This run uses the IHP SG13G2 PDK with a modified .lib file. The gates' delay, capacitance and power values were changed, so the results differ from those of the original IHP SG13G2. The other PDK files (.lef, .gds, wire RC) are unchanged.

File: config.mk
export PLATFORM = ihp-sg13g2
export DESIGN_NAME = mem_dma_engine
export DESIGN_NICKNAME = d
export VERILOG_FILES = /design/src/rtl/mem_dma_engine_pkg.sv /design/src/rtl/mem_dma_engine.sv
export SDC_FILE = /design/constraint.sdc
export NUM_CORES = 1
export LEC_CHECK = 0
export BUFFER_PORTS_ARGS = -buffer_cell sg13g2_buf_2
export CAP_MARGIN = 10
export CORE_MARGIN = 30
export CORE_UTILIZATION = 50
export DETAILED_ROUTE_END_ITERATION = 8
export LIB_FILES = /design/modified/sg13g2_stdcell_typ_1p20V_25C.lib
export PLACE_DENSITY = 0.75
export SKIP_CTS_REPAIR_TIMING = 1
export SKIP_LAST_GASP = 1
export SLEW_MARGIN = 20
export SYNTH_ARGS = -nofsm -noshare
export SYNTH_HDL_FRONTEND = slang
export SYNTH_SLANG_ARGS = --single-unit
File: constraint.sdc
create_clock -name clk -period 1.9 [get_ports clk]
set_input_delay 0.285 -clock clk [delete_from_list [all_inputs] [get_ports clk]]
set_output_delay 0.285 -clock clk [all_outputs]
set_load 0.1 [all_outputs]
File: src/rtl/mem_dma_engine_pkg.sv
// Shared SoC definitions for the memory DMA engine: default widths, FSM states
// and the address-region tags carried in the top address bits.
package mem_dma_engine_pkg;

    localparam int DMA_ADDR_W = 19;
    localparam int DMA_DATA_W = 19;
    localparam int DMA_LEN_W  = 11;

    // Region tags live in address bits [18:16]; the engine does not police them.
    localparam logic [2:0] REGION_FFT    = 3'b111;
    localparam logic [2:0] REGION_CRYPTO = 3'b110;

    typedef enum logic [1:0] {
        ST_IDLE = 2'd0,
        ST_RD   = 2'd1,
        ST_WR   = 2'd2,
        ST_DONE = 2'd3
    } dma_state_e;

endpackage

File: src/rtl/mem_dma_engine.sv
// Single-channel memory DMA: word-by-word copy (read then write) or constant fill,
// with abort and a one-cycle done pulse. Memory-side outputs decode only from registers.
module mem_dma_engine
    import mem_dma_engine_pkg::*;
#(
    parameter int ADDR_W = DMA_ADDR_W,
    parameter int DATA_W = DMA_DATA_W,
    parameter int LEN_W  = DMA_LEN_W
) (
    input  logic              clk,
    input  logic              rst_n,
    input  logic              start,
    input  logic              mode,
    input  logic [ADDR_W-1:0] src_addr,
    input  logic [ADDR_W-1:0] dst_addr,
    input  logic [LEN_W-1:0]  length,
    input  logic [DATA_W-1:0] fill_data,
    input  logic              abort,
    output logic              mem_read,
    output logic              mem_write,
    output logic [ADDR_W-1:0] addr,
    output logic [DATA_W-1:0] write_data,
    input  logic [DATA_W-1:0] read_data,
    output logic              busy,
    output logic              done,
    output logic [LEN_W-1:0]  words_done
);

    dma_state_e        state_q, state_d;
    logic [ADDR_W-1:0] src_q, src_d;
    logic [ADDR_W-1:0] dst_q, dst_d;
    logic [LEN_W-1:0]  rem_q, rem_d;
    logic [LEN_W-1:0]  words_q, words_d;
    logic [DATA_W-1:0] data_q, data_d;
    logic [DATA_W-1:0] fill_q, fill_d;
    logic              mode_q, mode_d;

    always_ff @(posedge clk or negedge rst_n) begin
        if (!rst_n) begin
            state_q <= ST_IDLE;
            src_q   <= '0;
            dst_q   <= '0;
            rem_q   <= '0;
            words_q <= '0;
            data_q  <= '0;
            fill_q  <= '0;
            mode_q  <= 1'b0;
        end else begin
            state_q <= state_d;
            src_q   <= src_d;
            dst_q   <= dst_d;
            rem_q   <= rem_d;
            words_q <= words_d;
            data_q  <= data_d;
            fill_q  <= fill_d;
            mode_q  <= mode_d;
        end
    end

    always_comb begin
        state_d = state_q;
        src_d   = src_q;
        dst_d   = dst_q;
        rem_d   = rem_q;
        words_d = words_q;
        data_d  = data_q;
        fill_d  = fill_q;
        mode_d  = mode_q;
        case (state_q)
            ST_IDLE: begin
                if (start) begin
                    src_d   = src_addr;
                    dst_d   = dst_addr;
                    rem_d   = length;
                    mode_d  = mode;
                    fill_d  = fill_data;
                    words_d = '0;
                    if (length == '0)
                        state_d = ST_DONE;
                    else
                        state_d = mode ? ST_WR : ST_RD;
                end
            end
            ST_RD: begin
                data_d  = read_data;
                state_d = abort ? ST_IDLE : ST_WR;
            end
            ST_WR: begin
                // The write strobed this cycle lands even on abort, so the
                // bookkeeping advances unconditionally.
                src_d   = src_q + 1'b1;
                dst_d   = dst_q + 1'b1;
                words_d = words_q + 1'b1;
                rem_d   = rem_q - 1'b1;
                if (abort)
                    state_d = ST_IDLE;
                else if (rem_q == LEN_W'(1))
                    state_d = ST_DONE;
                else
                    state_d = mode_q ? ST_WR : ST_RD;
            end
            ST_DONE: state_d = ST_IDLE;
            default: state_d = ST_IDLE;
        endcase
    end

    always_comb begin
        mem_read   = (state_q == ST_RD);
        mem_write  = (state_q == ST_WR);
        busy       = mem_read || mem_write;
        done       = (state_q == ST_DONE);
        addr       = '0;
        write_data = '0;
        if (mem_read)
            addr = src_q;
        if (mem_write) begin
            addr       = dst_q;
            write_data = mode_q ? fill_q : data_q;
        end
    end

    assign words_done = words_q;

endmodule

File: ihp-sg13g2_excerpts/config.mk
# From ihp-sg13g2/config.mk (excerpt)
# A value set with ?= is a default, which the design's own settings replace.
export DONT_USE_CELLS += \
sg13g2_lgcp_1 \
sg13g2_sighold \
sg13g2_slgcp_1 \
sg13g2_dfrbp_2
export IO_PLACER_V ?= Metal2
export IO_PLACER_H ?= Metal3
export CORE_MARGIN ?= 17.5
export PLACE_DENSITY ?= 0.65
export MIN_ROUTING_LAYER    ?= Metal2
export MAX_ROUTING_LAYER    ?= Metal5
File: ihp-sg13g2_excerpts/tech.lef
# From ihp-sg13g2/lef/sg13g2_tech.lef (excerpt)
LAYER Metal2
  TYPE ROUTING ;
  DIRECTION VERTICAL ;
  PITCH 0.48 ;
  WIDTH 0.20 ;
END Metal2
LAYER Metal3
  TYPE ROUTING ;
  DIRECTION HORIZONTAL ;
  PITCH 0.42 ;
  WIDTH 0.20 ;
END Metal3
LAYER Metal4
  TYPE ROUTING ;
  DIRECTION VERTICAL ;
  PITCH 0.48 ;
  WIDTH 0.20 ;
END Metal4
LAYER Metal5
  TYPE ROUTING ;
  DIRECTION HORIZONTAL ;
  PITCH 0.42 ;
  WIDTH 0.20 ;
END Metal5
# From ihp-sg13g2/lef/sg13g2_stdcell.lef (excerpt)
SITE CoreSite
  CLASS CORE ;
  SIZE 0.48 BY 3.78 ;
END CoreSite
File: ihp-sg13g2_excerpts/setRC.tcl
# From ihp-sg13g2/setRC.tcl (excerpt)
# Resistance in kohm and capacitance in pF, per um of wire. Final timing uses extracted values instead.
set_layer_rc -layer Metal2 -resistance 2.53519E-03 -capacitance 1.69121E-04
set_layer_rc -layer Metal3 -resistance 1.54329E-03 -capacitance 1.82832E-04
set_layer_rc -layer Metal4 -resistance 6.31424E-04 -capacitance 1.66454E-04
set_layer_rc -layer Metal5 -resistance 6.84051E-04 -capacitance 8.57431E-05
set_wire_rc -signal -resistance 2.07259E-03 -capacitance 1.73072E-04
set_wire_rc -clock -resistance 2.48603E-03 -capacitance 1.44812E-04
File: ihp-sg13g2_excerpts/modified/cells.lib
/* modified .lib: these are not the original PDK's values */
/* Excerpt of the modified library that the flow read. Cells: for some kinds of gate, the type with
   the most instances after synthesis of run 1. It also covers part of the worst setup path after
   synthesis of run 1. Delay tables are given for some arcs of that path, cut to the rows and
   columns near its slews and loads. Where several tables fit an arc's edges, the slowest sets its
   delay; tables that set no delay on this path are left out. The other tables are samples, cut to
   their first index points. Other cells, attributes and tables are omitted. */
/* /design/modified/sg13g2_stdcell_typ_1p20V_25C.lib (modified) */
library (sg13g2_stdcell_typ_1p20V_25C) {
  delay_model : table_lookup;
  capacitive_load_unit (1,pf);
  leakage_power_unit : "1pW";
  time_unit : "1ns";
  voltage_unit : "1V";
  nom_voltage : 1.2;
  power_lut_template (POWER_7x7ds1) {
    variable_1 : input_transition_time;
    variable_2 : total_output_net_capacitance;
  }
  lu_table_template (TIMING_DELAY_7x7ds1) {
    variable_1 : input_net_transition;
    variable_2 : total_output_net_capacitance;
  }
  power_lut_template (passive_POWER_7x1ds1) {
    variable_1 : input_transition_time;
  }
  cell (sg13g2_a21oi_1) {
    area : 9.072;
    cell_leakage_power : 69.831;
    pin (Y) {
      direction : "output";
      function : "!((A1*A2)+B1)";
      max_capacitance : 0.3;
    }
    pin (A1) {
      direction : "input";
      capacitance : 0.00322489;
    }
    pin (A2) {
      direction : "input";
      capacitance : 0.00326295;
    }
    pin (B1) {
      direction : "input";
      capacitance : 0.00307977;
    }
  }
  cell (sg13g2_a22oi_1) {
    area : 10.8486;
    pin (Y) {
      direction : "output";
      function : "!((A1*A2)+(B1*B2))";
      max_capacitance : 0.3;
      timing () {
        related_pin : "A2";
        timing_sense : negative_unate;
        timing_type : combinational;
        when : "(A1 * B1)";
        cell_fall (TIMING_DELAY_7x7ds1) {
          index_1 ("0.6408, 1.263");
          index_2 ("0.001, 0.0234");
          values ( \
            "0.262618, 0.54667", \
            "0.346828, 0.743386" \
          );
        }
      }
    }
    pin (A1) {
      direction : "input";
      capacitance : 0.00332086;
    }
    pin (A2) {
      direction : "input";
      capacitance : 0.00331239;
    }
    pin (B1) {
      direction : "input";
      capacitance : 0.00325052;
    }
    pin (B2) {
      direction : "input";
      capacitance : 0.00322647;
    }
  }
  cell (sg13g2_and2_1) {
    area : 9.072;
    cell_leakage_power : 94.9509;
    pin (X) {
      direction : "output";
      function : "(A*B)";
      max_capacitance : 0.3;
      timing () {
        related_pin : "A";
        timing_sense : positive_unate;
        timing_type : combinational;
        cell_rise (TIMING_DELAY_7x7ds1) {
          index_1 ("0.0186, 0.0966, 0.174");
          index_2 ("0.001, 0.0234");
          values ( \
            "0.0908276, 0.185062", \
            "0.134927, 0.230496", \
            "0.163867, 0.260567" \
          );
        }
      }
    }
    pin (A) {
      direction : "input";
      capacitance : 0.00233916;
    }
    pin (B) {
      direction : "input";
      capacitance : 0.00233323;
    }
  }
  cell (sg13g2_buf_1) {
    area : 7.2576;
    cell_leakage_power : 57.3648;
    pin (X) {
      direction : "output";
      function : "A";
      max_capacitance : 0.3;
    }
    pin (A) {
      direction : "input";
      capacitance : 0.00210495;
    }
  }
  cell (sg13g2_buf_4) {
    area : 14.5152;
    pin (X) {
      direction : "output";
      function : "A";
      max_capacitance : 1.2;
      timing () {
        related_pin : "A";
        timing_sense : positive_unate;
        timing_type : combinational;
        cell_fall (TIMING_DELAY_7x7ds1) {
          index_1 ("0.0186, 0.0966");
          index_2 ("0.001, 0.0936");
          values ( \
            "0.100536, 0.2039", \
            "0.160751, 0.265739" \
          );
        }
      }
    }
    pin (A) {
      direction : "input";
      capacitance : 0.003443;
    }
  }
  cell (sg13g2_dfrbpq_1) {
    area : 48.9888;
    cell_leakage_power : 280.784;
    pin (Q) {
      direction : "output";
      function : "IQ";
      max_capacitance : 0.3;
      timing () {
        related_pin : "CLK";
        timing_sense : non_unate;
        timing_type : rising_edge;
        cell_fall (TIMING_DELAY_7x7ds1) {
          index_1 ("0.0186, 0.0966, 0.174");
          index_2 ("0.001, 0.0234");
          values ( \
            "0.160456, 0.217483", \
            "0.19957, 0.256727", \
            "0.225864, 0.282991" \
          );
        }
      }
    }
    pin (CLK) {
      direction : "input";
      capacitance : 0.0026035;
      internal_power () {
        rise_power (passive_POWER_7x1ds1) {
          index_1 ("0.0186, 0.0966");
          values ( \
            "0.0055234, 0.00533025" \
          );
        }
      }
    }
    pin (D) {
      direction : "input";
      capacitance : 0.00133444;
    }
    pin (RESET_B) {
      direction : "input";
      capacitance : 0.00478146;
    }
    ff (IQ,IQN) {
      clear : "RESET_B'";
      clocked_on : "CLK";
      next_state : "D";
    }
  }
  cell (sg13g2_inv_1) {
    area : 5.4432;
    cell_leakage_power : 45.9923;
    pin (Y) {
      direction : "output";
      function : "!(A)";
      max_capacitance : 0.3;
      timing () {
        related_pin : "A";
        timing_sense : negative_unate;
        timing_type : combinational;
        cell_rise (TIMING_DELAY_7x7ds1) {
          index_1 ("0.0966, 0.174, 0.3294, 0.6408");
          index_2 ("0.0648, 0.108");
          values ( \
            "0.331773, 0.494289", \
            "0.388896, 0.551963", \
            "0.494089, 0.668138", \
            "0.663208, 0.873283" \
          );
        }
      }
    }
    pin (A) {
      direction : "input";
      capacitance : 0.00278143;
    }
  }
  cell (sg13g2_mux2_1) {
    area : 18.144;
    cell_leakage_power : 238.949;
    pin (X) {
      direction : "output";
      function : "(!S*A0)+(S*A1)";
      max_capacitance : 0.3;
      timing () {
        related_pin : "A0";
        timing_sense : positive_unate;
        timing_type : combinational;
        cell_rise (TIMING_DELAY_7x7ds1) {
          index_1 ("0.0186, 0.0966");
          index_2 ("0.001, 0.0234, 0.039");
          values ( \
            "0.0979808, 0.185564, 0.240616", \
            "0.142025, 0.230021, 0.285192" \
          );
        }
      }
      internal_power () {
        related_pin : "S";
        rise_power (POWER_7x7ds1) {
          index_1 ("0.0186, 0.0966, 0.174");
          index_2 ("0.001, 0.0234");
          values ( \
            "0.00662604, 0.00690388", \
            "0.00655936, 0.00682311", \
            "0.00653659, 0.00674865" \
          );
        }
      }
    }
    pin (A0) {
      direction : "input";
      capacitance : 0.00239127;
    }
    pin (A1) {
      direction : "input";
      capacitance : 0.00248076;
    }
    pin (S) {
      direction : "input";
      capacitance : 0.00434327;
    }
  }
  cell (sg13g2_nand2_1) {
    area : 7.2576;
    cell_leakage_power : 56.0595;
    pin (Y) {
      direction : "output";
      function : "!(A*B)";
      max_capacitance : 0.3;
      internal_power () {
        related_pin : "B";
        rise_power (POWER_7x7ds1) {
          index_1 ("0.0186, 0.0966, 0.174");
          index_2 ("0.001, 0.0234, 0.039");
          values ( \
            "0.00101662, 0.00109351, 0.00108065", \
            "0.000937114, 0.00102257, 0.00102527", \
            "0.000997746, 0.000990427, 0.00100977" \
          );
        }
      }
    }
    pin (A) {
      direction : "input";
      capacitance : 0.00308795;
    }
    pin (B) {
      direction : "input";
      capacitance : 0.00318659;
    }
  }
  cell (sg13g2_nand2b_1) {
    area : 9.072;
    pin (Y) {
      direction : "output";
      function : "!(!A_N*B)";
      max_capacitance : 0.3;
      timing () {
        related_pin : "A_N";
        timing_sense : positive_unate;
        timing_type : combinational;
        cell_fall (TIMING_DELAY_7x7ds1) {
          index_1 ("0.0186, 0.0966, 0.174");
          index_2 ("0.001, 0.0234, 0.039");
          values ( \
            "0.0801924, 0.203118, 0.285139", \
            "0.121418, 0.245103, 0.327322", \
            "0.146995, 0.27106, 0.353281" \
          );
        }
      }
    }
    pin (A_N) {
      direction : "input";
      capacitance : 0.00239913;
    }
    pin (B) {
      direction : "input";
      capacitance : 0.00323715;
    }
  }
  cell (sg13g2_nor2_1) {
    area : 7.2576;
    cell_leakage_power : 50.5833;
    pin (Y) {
      direction : "output";
      function : "!(A+B)";
      max_capacitance : 0.3;
      timing () {
        related_pin : "A";
        timing_sense : negative_unate;
        timing_type : combinational;
        cell_rise (TIMING_DELAY_7x7ds1) {
          index_1 ("0.0186, 0.0966");
          index_2 ("0.001, 0.0234");
          values ( \
            "0.0553712, 0.22825", \
            "0.086606, 0.269333" \
          );
        }
      }
    }
    pin (A) {
      direction : "input";
      capacitance : 0.00258458;
    }
    pin (B) {
      direction : "input";
      capacitance : 0.0024812;
    }
  }
  cell (sg13g2_o21ai_1) {
    area : 9.072;
    cell_leakage_power : 64.5864;
    pin (Y) {
      direction : "output";
      function : "!((A1+A2)*B1)";
      max_capacitance : 0.3;
      timing () {
        related_pin : "A1";
        timing_sense : negative_unate;
        timing_type : combinational;
        cell_rise (TIMING_DELAY_7x7ds1) {
          index_1 ("0.0186, 0.0966, 0.174");
          index_2 ("0.001, 0.0234, 0.039");
          values ( \
            "0.0935781, 0.313078, 0.463378", \
            "0.133488, 0.358445, 0.509141", \
            "0.159438, 0.397271, 0.548519" \
          );
        }
      }
    }
    pin (A1) {
      direction : "input";
      capacitance : 0.00313554;
    }
    pin (A2) {
      direction : "input";
      capacitance : 0.00310676;
    }
    pin (B1) {
      direction : "input";
      capacitance : 0.00298496;
    }
  }
  cell (sg13g2_or2_1) {
    area : 9.072;
    cell_leakage_power : 74.6817;
    pin (X) {
      direction : "output";
      function : "(A+B)";
      max_capacitance : 0.3;
      timing () {
        related_pin : "A";
        timing_sense : positive_unate;
        timing_type : combinational;
        cell_rise (TIMING_DELAY_7x7ds1) {
          index_1 ("0.0186, 0.0966");
          index_2 ("0.001, 0.0234, 0.039");
          values ( \
            "0.0800407, 0.173724, 0.235399", \
            "0.132813, 0.22724, 0.28899" \
          );
        }
      }
    }
    pin (A) {
      direction : "input";
      capacitance : 0.00202437;
    }
    pin (B) {
      direction : "input";
      capacitance : 0.00188364;
    }
  }
  cell (sg13g2_xnor2_1) {
    area : 14.5152;
    cell_leakage_power : 132.442;
    pin (Y) {
      direction : "output";
      function : "!(A^B)";
      max_capacitance : 0.3;
      timing () {
        related_pin : "A";
        timing_sense : non_unate;
        timing_type : combinational;
        cell_rise (TIMING_DELAY_7x7ds1) {
          index_1 ("0.0186, 0.0966, 0.174");
          index_2 ("0.001, 0.0234, 0.039");
          values ( \
            "0.0728908, 0.249796, 0.370305", \
            "0.109797, 0.292901, 0.413898", \
            "0.132723, 0.330132, 0.452174" \
          );
        }
      }
    }
    pin (A) {
      direction : "input";
      capacitance : 0.00590288;
    }
    pin (B) {
      direction : "input";
      capacitance : 0.00534273;
    }
  }
}
The following results are with the modified .lib, not the original.
; ---- Cells and area after synthesis of run 1, for the excerpt's cell types
[synth_cell_usage]
columns = cell, count, area_um2
row1 = dfrbpq_1, 101, 4947.9
row2 = nand2_1, 77, 558.8
row3 = o21ai_1, 57, 517.1
row4 = nor2_1, 54, 391.9
row5 = a21oi_1, 53, 480.8
row6 = mux2_1, 42, 762.0
row7 = inv_1, 42, 228.6
row8 = a22oi_1, 37, 401.4
row9 = buf_1, 35, 254.0
row10 = nand2b_1, 11, 99.8
row11 = and2_1, 8, 72.6
row12 = or2_1, 5, 45.4
row13 = buf_4, 3, 43.5
row14 = xnor2_1, 1, 14.5
row15 = types not in the excerpt (18), 153, 1750.9
row16 = total, 679, 10569.3

; ---- Worst setup path after synthesis of run 1, arc by arc
; No wires, ideal clock.
[synth_path_start]
kind = register to output
launch_clock_arrival_ns = 0.0000
[synth_path_arcs]
columns = cell, arc, edges, input_slew_ns, fanout, load_cap_pF, arc_delay_ns, t_out_ns
row1 = dfrbpq_1, CLK -> Q, rise -> fall, 0.0000, 1, 0.0024, 0.1547, 0.1547
row2 = buf_2, A -> X, fall -> fall, 0.0192, 7, 0.0177, 0.1350, 0.2897
row3 = nand2b_1, A_N -> Y, fall -> fall, 0.0644, 1, 0.0033, 0.1170, 0.4067
row4 = buf_4, A -> X, fall -> fall, 0.0543, 7, 0.0263, 0.1565, 0.5632
row5 = inv_4, A -> Y, fall -> rise, 0.0576, 10, 0.0294, 0.0666, 0.6298
row6 = buf_1, A -> X, rise -> rise, 0.0593, 10, 0.1276, 0.6815, 1.3113
row7 = a22oi_1, A2 -> Y, rise -> fall, 0.8442, 1, 0.0027, 0.3149, 1.6262
row8 = inv_1, A -> Y, fall -> rise, 0.2142, 1, 0.1000, 0.5513, 2.1775
[synth_path_end]
t_arrival_ns = 2.1775
required_time_ns = 1.6150
path_slack_ns = -0.5625

The following results are with the modified .lib, not the original.
==> summary.txt, run 1 <==
Logic synthesis
  • Synth warn: 1
  • Synth area leaders: dfrbpq_1 47%, mux2_1 7.2%, nand2_1 5.3%
  • Syn_nets: 771
  • Sequential element share of the synthesized area: 46.8%
  • Yosys top cell area share: 46.8%
  • Netlist Area Pre-Place: 10600 sq um
  • Dominant cell type by area after synthesis: dfrbpq_1
  • Mapped Avg Cell Area: 15.6 sq um
  • #FFs+latches synth: 101
  • Synth Instances: 679
  • Synth unique cells: 32

Timing
  • Max-fanout violation count: 1
  • Setup violators final: 38
  • Final clock skew: 7.86 ps
  • Worst-margin pin slew: 470 ps
  • Fin. Hold Viols: 0
  • Crit path time final: 2040 ps
  • RSZ-0062 raised after global routing: true
  • Fin. max-slew vios: 0
  • Tcrit/Tclk final: 108%
  • Fin worst setup slack: -145 ps
  • Rel. slew slack: 81.3%
  • Setup_tns: -3220 ps
  • Max Clk Rate: 489 MHz

Placed design
  • Placer congestion estimate: 0.567
  • Port Buffers: 144
  • Setup Slack @ Placement: 38.1 ps
  • Placed cell area: 13700 sq um
  • Placed instance count: 858
  • Final HPWL DP: 23.0 mm

Global routing
  • GR Overflow Total: 0
  • Vias in the first global route: 5856
  • Largest net degree at the start of global routing: 17
  • Initial antenna violation count: 0
  • Total track usage: 8.98%
  • First-pass GRT wire length: 42.6 mm

Clock tree
  • TritonCTS clock tree: built
  • Clock-pin slew on the worst setup and hold paths: 50 ps
  • CTS sink cnt: 101
  • Longest Clk Path Bufs: 2
  • TritonCTS buffer count: 17
  • CTS Root Cell: buf_8
  • H-tree depth: 4
  • Clock Latency Late Sink: 500 ps

Setup path
  • Crit path largest cell delay: 230 ps
  • Worst-path cell chain: nand2b_2, buf_4, buf_2, a21oi_2, buf_16
  • CP Capture Type: output pin
  • WP data arrival: 1760 ps
  • Worst path required time: 1620 ps
  • Crit Path Max Fanout: 8
  • Setup CP Type: flip-flop to output pin
  • CP max-delay cell: buf_4
  • CP Launch Type: flip-flop

Finish
  • Syn-to-layout area delta: 41.4%
  • Multi-input gate area: 4880 sq um
  • Nets@finish: 979
  • Storage element area: 4960 sq um
  • Filler cells: 877
  • Share of layout cells above drive strength 1: 28.9%
  • Diode count: 0
  • Finished Cell Area: 14900 sq um
  • Fin cells: 896
  • Post-layout util: 71.8%

Floorplanning
  • Row cnt: 38
  • Initial Util: 50.8%
  • Tap Cells: 0
  • Core Region: 20800 sq um
  • Die area: 42200 sq um
  • Chip width: 205 microns
  • I/O Pins: 145
  • Chip height: 205 microns

Power and ir drop
  • Clock power share: 16.6%
  • Comb power frac: 50.3%
  • Max VDD drop: 0.00747 V
  • Switching part of the total: 49.4%
  • P_sw: 3.84 mW
  • PD cells: 519 nW/um^2
  • Static Leak: 295 nW
  • Flop pwr share: 33.0%
  • Internal Dissipation: 3.93 mW

Run
  • Max-Cap Viols: 0

Outcome
  • Failing checks: fanout limit, setup timing
  • Status: complete, but fails checks

Routing
  • DR top layer: Metal5
  • ANT nets after route: 0
  • Post-DR vias/cell: 6.68
  • Routed WL: 29.2 mm
  • DRC: 0
  • Via count: 5986
  • Wl on Metal2: 14.5 mm
  • Metal3 Routed Length: 12.8 mm
  • First-pass DRT Iterations: 5
  • Routed WL per cell: 32.6 microns
  • Initial DRC count: 438
  • Metal4 WL: 1.96 mm

Min path
  • Hold/Removal Path Class: input pin to flip-flop
==> synthesized netlist by cell type, drive strengths merged <==
| cell type | count |
|---|---|
| nor2 | 54 |
| nor4 | 9 |
| mux2 | 42 |
| dfrbpq | 101 |
| o21ai | 57 |
| nor2b | 5 |
| nor3 | 20 |
| buf | 66 |
| or2 | 5 |
| a21o | 9 |
| and3 | 3 |
| a22oi | 37 |
| a221oi | 12 |
| xnor2 | 1 |
| or4 | 1 |
| and2 | 8 |
| nand4 | 13 |
| or3 | 4 |
| nand2 | 77 |
| nand3b | 5 |
| a21oi | 53 |
| nand2b | 11 |
| nand3 | 37 |
| inv | 45 |
| and4 | 4 |
==> placed cells by master, fill, tap and decap left out, types with 12 or more instances in the layout <==
master,n
nand3_1,37
o21ai_1,57
inv_1,40
nand2_1,66
nand4_1,13
buf_2,115
inv_2,14
a221oi_1,12
buf_8,17
nor3_1,18
buf_1,69
buf_16,58
a21oi_2,19
a21oi_1,34
nor2_1,51
dfrbpq_1,97
mux2_1,42
a22oi_1,37
==> registers in the layout, summed over array words and instances, names as in the netlist <==
register / count
data_q: 19
dst_q: 19
fill_q: 19
src_q: 19
rem_q: 11
words_done: 11
state_q: 2
mode_q: 1
==> metal layers <==
metal / GRT usage (%) / vias to the layer above
Metal5: 0 / -
Metal2: 22.7 / 2797
Metal1: - / 2863
Metal4: 0.0942 / 6
Metal3: 14.0 / 320
==> final timing paths <==
path / startpoint / endpoint / slack (ps) / depth (start not counted)
worst max register to register: src_q[5]$_DFFE_PN0P_ / src_q[17]$_DFFE_PN0P_ / 110 / 6
worst min register to register: rem_q[8]$_DFFE_PN0P_ / rem_q[8]$_DFFE_PN0P_ / 340 / 2
worst max-delay path: state_q[0]$_DFFE_PN0P_ / write_data[0] / -140 / 5
min in group asynchronous: rst_n / words_done[5]$_DFFE_PN0P_ / 310 / 2
max in group asynchronous: rst_n / data_q[7]$_DFFE_PN0P_ / 980 / 3
worst min-delay path: read_data[14] / data_q[14]$_DFFE_PN0P_ / 30 / 2
==> metrics by stage <==
stage	hold WS [ps]	power, mW
floorplan	303	4.92
global placement	318	6.17
detailed placement	331	6.29
CTS	1.22	7.62
global route	4.67	8.18
finish	33.9	7.76
==> cell families after synthesis <==
| logic type | share of synthesized area, % |
|---|---|
| AO/OA/AOI/OAI | 16.0 |
| flip-flops | 46.8 |
| XOR/XNOR | 0.137 |
| multiplexers | 7.21 |
| AND/OR/NAND/NOR | 21.1 |
| buffers and inverters | 8.72 |
==> cell type report <==
class	count	area share, %
flip-flops and latches	101	33.2
multi-input cells	467	32.6
repair buffers	255	26.9
clock buffers	17	5.01
inverters	45	1.88
clock inverters	11	0.401
==> critical path, delay by kind of cell (launching register included) <==
| family | cells | cell delay [ps] |
|---|---|---|
| buffers and inverters | 3 | 640 |
| and+or+nand+nor | 1 | 210 |
| AOI/OAI and AO/OA | 1 | 180 |
| DFF | 1 | 220 |
==> power groups by stage <==
| stage | Sequential (mW) | Clock (mW) | Combinational (mW) |
|---|---|---|---|
| CTS | 2.53 | 1.31 | 3.78 |
| global route | 2.63 | 1.38 | 4.17 |
| global placement | 2.50 | 0 | 3.66 |
| detailed placement | 2.55 | 0 | 3.74 |
| floorplan | 2.39 | 0 | 2.53 |
| finish | 2.56 | 1.29 | 3.91 |
No activity file was read; power rests on OpenSTA's default activity.
==> run 2, diff against run 1 <==
Settings changed: PLACE_DENSITY 0.75 to 0.81, REMOVE_ABC_BUFFERS set to 1.
The following results are with the modified .lib, not the original.
==> run 2 against run 1 <==
Core utilization grew 0.58 points; sequential power barely moved; critical endpoint is now addr[14]; setup slack lost 47 ps; critical path depth increased by 1; the flow still finishes with violations (fanout limit, setup timing); count of clock-buffer cells in the layout stayed put; combinational power increased by 3%; highest routed layer unchanged.
==> summary.txt, run 2 (synthesis results as in run 1) <==
Floorplanning
  • Chip height: 205 microns
  • Tap Cells: 0
  • Chip width: 205 microns
  • Row cnt: 38
  • I/O Pins: 145
  • Initial Util: 50.8%
  • Die area: 42200 sq um
  • Core Region: 20800 sq um

Placed design
  • Final HPWL DP: 23.0 mm
  • Placed instance count: 869
  • Placer congestion estimate: 0.593
  • Port Buffers: 144
  • Placed cell area: 13700 sq um

Finish
  • Diode count: 0
  • Filler cells: 818
  • Syn-to-layout area delta: 42.6%
  • Share of layout cells above drive strength 1: 28.0%
  • Fin cells: 913
  • Commonest non-fill, non-tap cell in the layout: buf_2
  • Nets@finish: 996
  • Finished Cell Area: 15100 sq um
  • Most frequent cells in the layout: 124 x buf_2, 98 x dfrbpq_1, 86 x buf_1

Timing
  • Crit path time final: 2090 ps
  • Fin. max-slew vios: 0
  • Max-fanout violation count: 1
  • Fin. Hold Viols: 0
  • Final hold slack: 43.6 ps
  • RSZ-0062 raised after global routing: true
  • Fin worst setup slack: -192 ps
  • Worst-margin pin slew: 505 ps
  • Rel. slew slack: 79.9%
  • Setup violators final: 37
  • Setup_tns: -4420 ps
  • Max Clk Rate: 478 MHz
  • Final clock skew: 4.77 ps
  • Tcrit/Tclk final: 110%

Clock tree
  • CTS sink cnt: 101
  • Clock Latency Late Sink: 490 ps
  • CTS Root Cell: buf_8
  • TritonCTS clock tree: built
  • TritonCTS buffer count: 17
  • Clock-pin slew on the worst setup and hold paths: 60 ps
  • H-tree depth: 4
  • Longest Clk Path Bufs: 2

Setup path
  • CP Capture Type: output pin
  • WP data arrival: 1810 ps
  • CP Launch Type: flip-flop
  • Worst path required time: 1620 ps
  • Setup CP Type: flip-flop to output pin
  • Worst-path cell chain: nand2b_2, inv_4, buf_8, a22oi_1, inv_2, buf_16
  • CP max-delay cell: nand2b_2
  • Crit Path Max Fanout: 7
  • Crit path largest cell delay: 250 ps

Routing
  • Wl on Metal2: 15.3 mm
  • Metal3 Routed Length: 13.8 mm
  • Post-DR vias/cell: 6.76
  • First-pass DRT Iterations: 4
  • ANT nets after route: 0
  • Metal4 WL: 1.96 mm
  • Via count: 6170
  • DRC: 0
  • Routed WL per cell: 34.0 microns
  • Routed WL: 31.0 mm
  • Initial DRC count: 584

Global routing
  • Vias in the first global route: 5865
  • First-pass GRT wire length: 43.1 mm
  • Largest net degree at the start of global routing: 17
  • Initial antenna violation count: 0
  • Total track usage: 8.96%
  • GR Overflow Total: 0

Outcome
  • Status: complete, but fails checks
  • Failing checks: fanout limit, setup timing

Power and ir drop
  • PD cells: 525 nW/um^2
  • Static Leak: 297 nW
  • Max VDD drop: 0.00550 V
  • Tot Pwr: 7.92 mW

Run
  • Max-Cap Viols: 0

Min path
  • Hold/Removal Path Class: input pin to flip-flop
## run 2: cell types whose count changed in the layout (fill, tap and decap cells not counted), moves of 2 or more
cell	previous run	this run
buf_1	69	86
buf_16	58	61
buf_2	115	124
buf_4	9	1
dlygate4sd3_1	4	0
inv_1	40	38
inv_2	14	16
nand2_1	66	72
nand2_2	11	5
## run 2: layout make-up
type	instances	area [sq um]	share of cell area, %
inverters	45	285	1.89
clock inverters	11	59.9	0.397
flip-flops and latches	101	4950	32.9
repair buffers	272	4180	27.8
clock buffers	17	749	4.97
multi-input cells	467	4840	32.1
## run 2: report_power, final
| part | switching, mW | internal (mW) | total (mW) |
|---|---|---|---|
| Sequential | 0.561 | 2.03 | 2.59 |
| Clock | 0.628 | 0.678 | 1.31 |
| Combinational | 2.76 | 1.27 | 4.02 |
| Total | 3.95 | 3.97 | 7.92 |
## run 2: path summary, 6_finish.rpt
check	startpoint	end	slack, ps	cells after the start
setup / recovery	state_q[0]$_DFFE_PN0P_	addr[14]	-190	6
hold / removal	read_data[13]	data_q[13]$_DFFE_PN0P_	40	2
setup reg to reg	state_q[1]$_DFFE_PN0P_	dst_q[18]$_DFFE_PN0P_	20	8
hold reg to reg	words_done[10]$_DFFE_PN0P_	words_done[10]$_DFFE_PN0P_	350	1
max in group asynchronous	rst_n	data_q[17]$_DFFE_PN0P_	1020	3
min in group asynchronous	rst_n	data_q[15]$_DFFE_PN0P_	120	1
## run 2: stage by stage
step	util (%)	worst slack [ps]
6_report	72.4	-192
3_5_place_dp	65.7	61.9
3_3_place_gp	65.7	138
2_1_floorplan	-	-2510
4_1_cts	69.5	-477
5_1_grt	72.4	-301
## run 2: critical path: cells and delay by family, from the launching register on
| kind | cells | cell delay (ps) |
|---|---|---|
| flops | 1 | 220 |
| simple gates | 1 | 250 |
| compound gates | 1 | 190 |
| buf+inv | 4 | 650 |
## run 2: per-layer routing
layer	part of all wire (%)	global-route usage (%)
Metal2	49	22.1
Metal4	6.3	0.0837
Metal5	0.032	0
Metal3	45	14.5
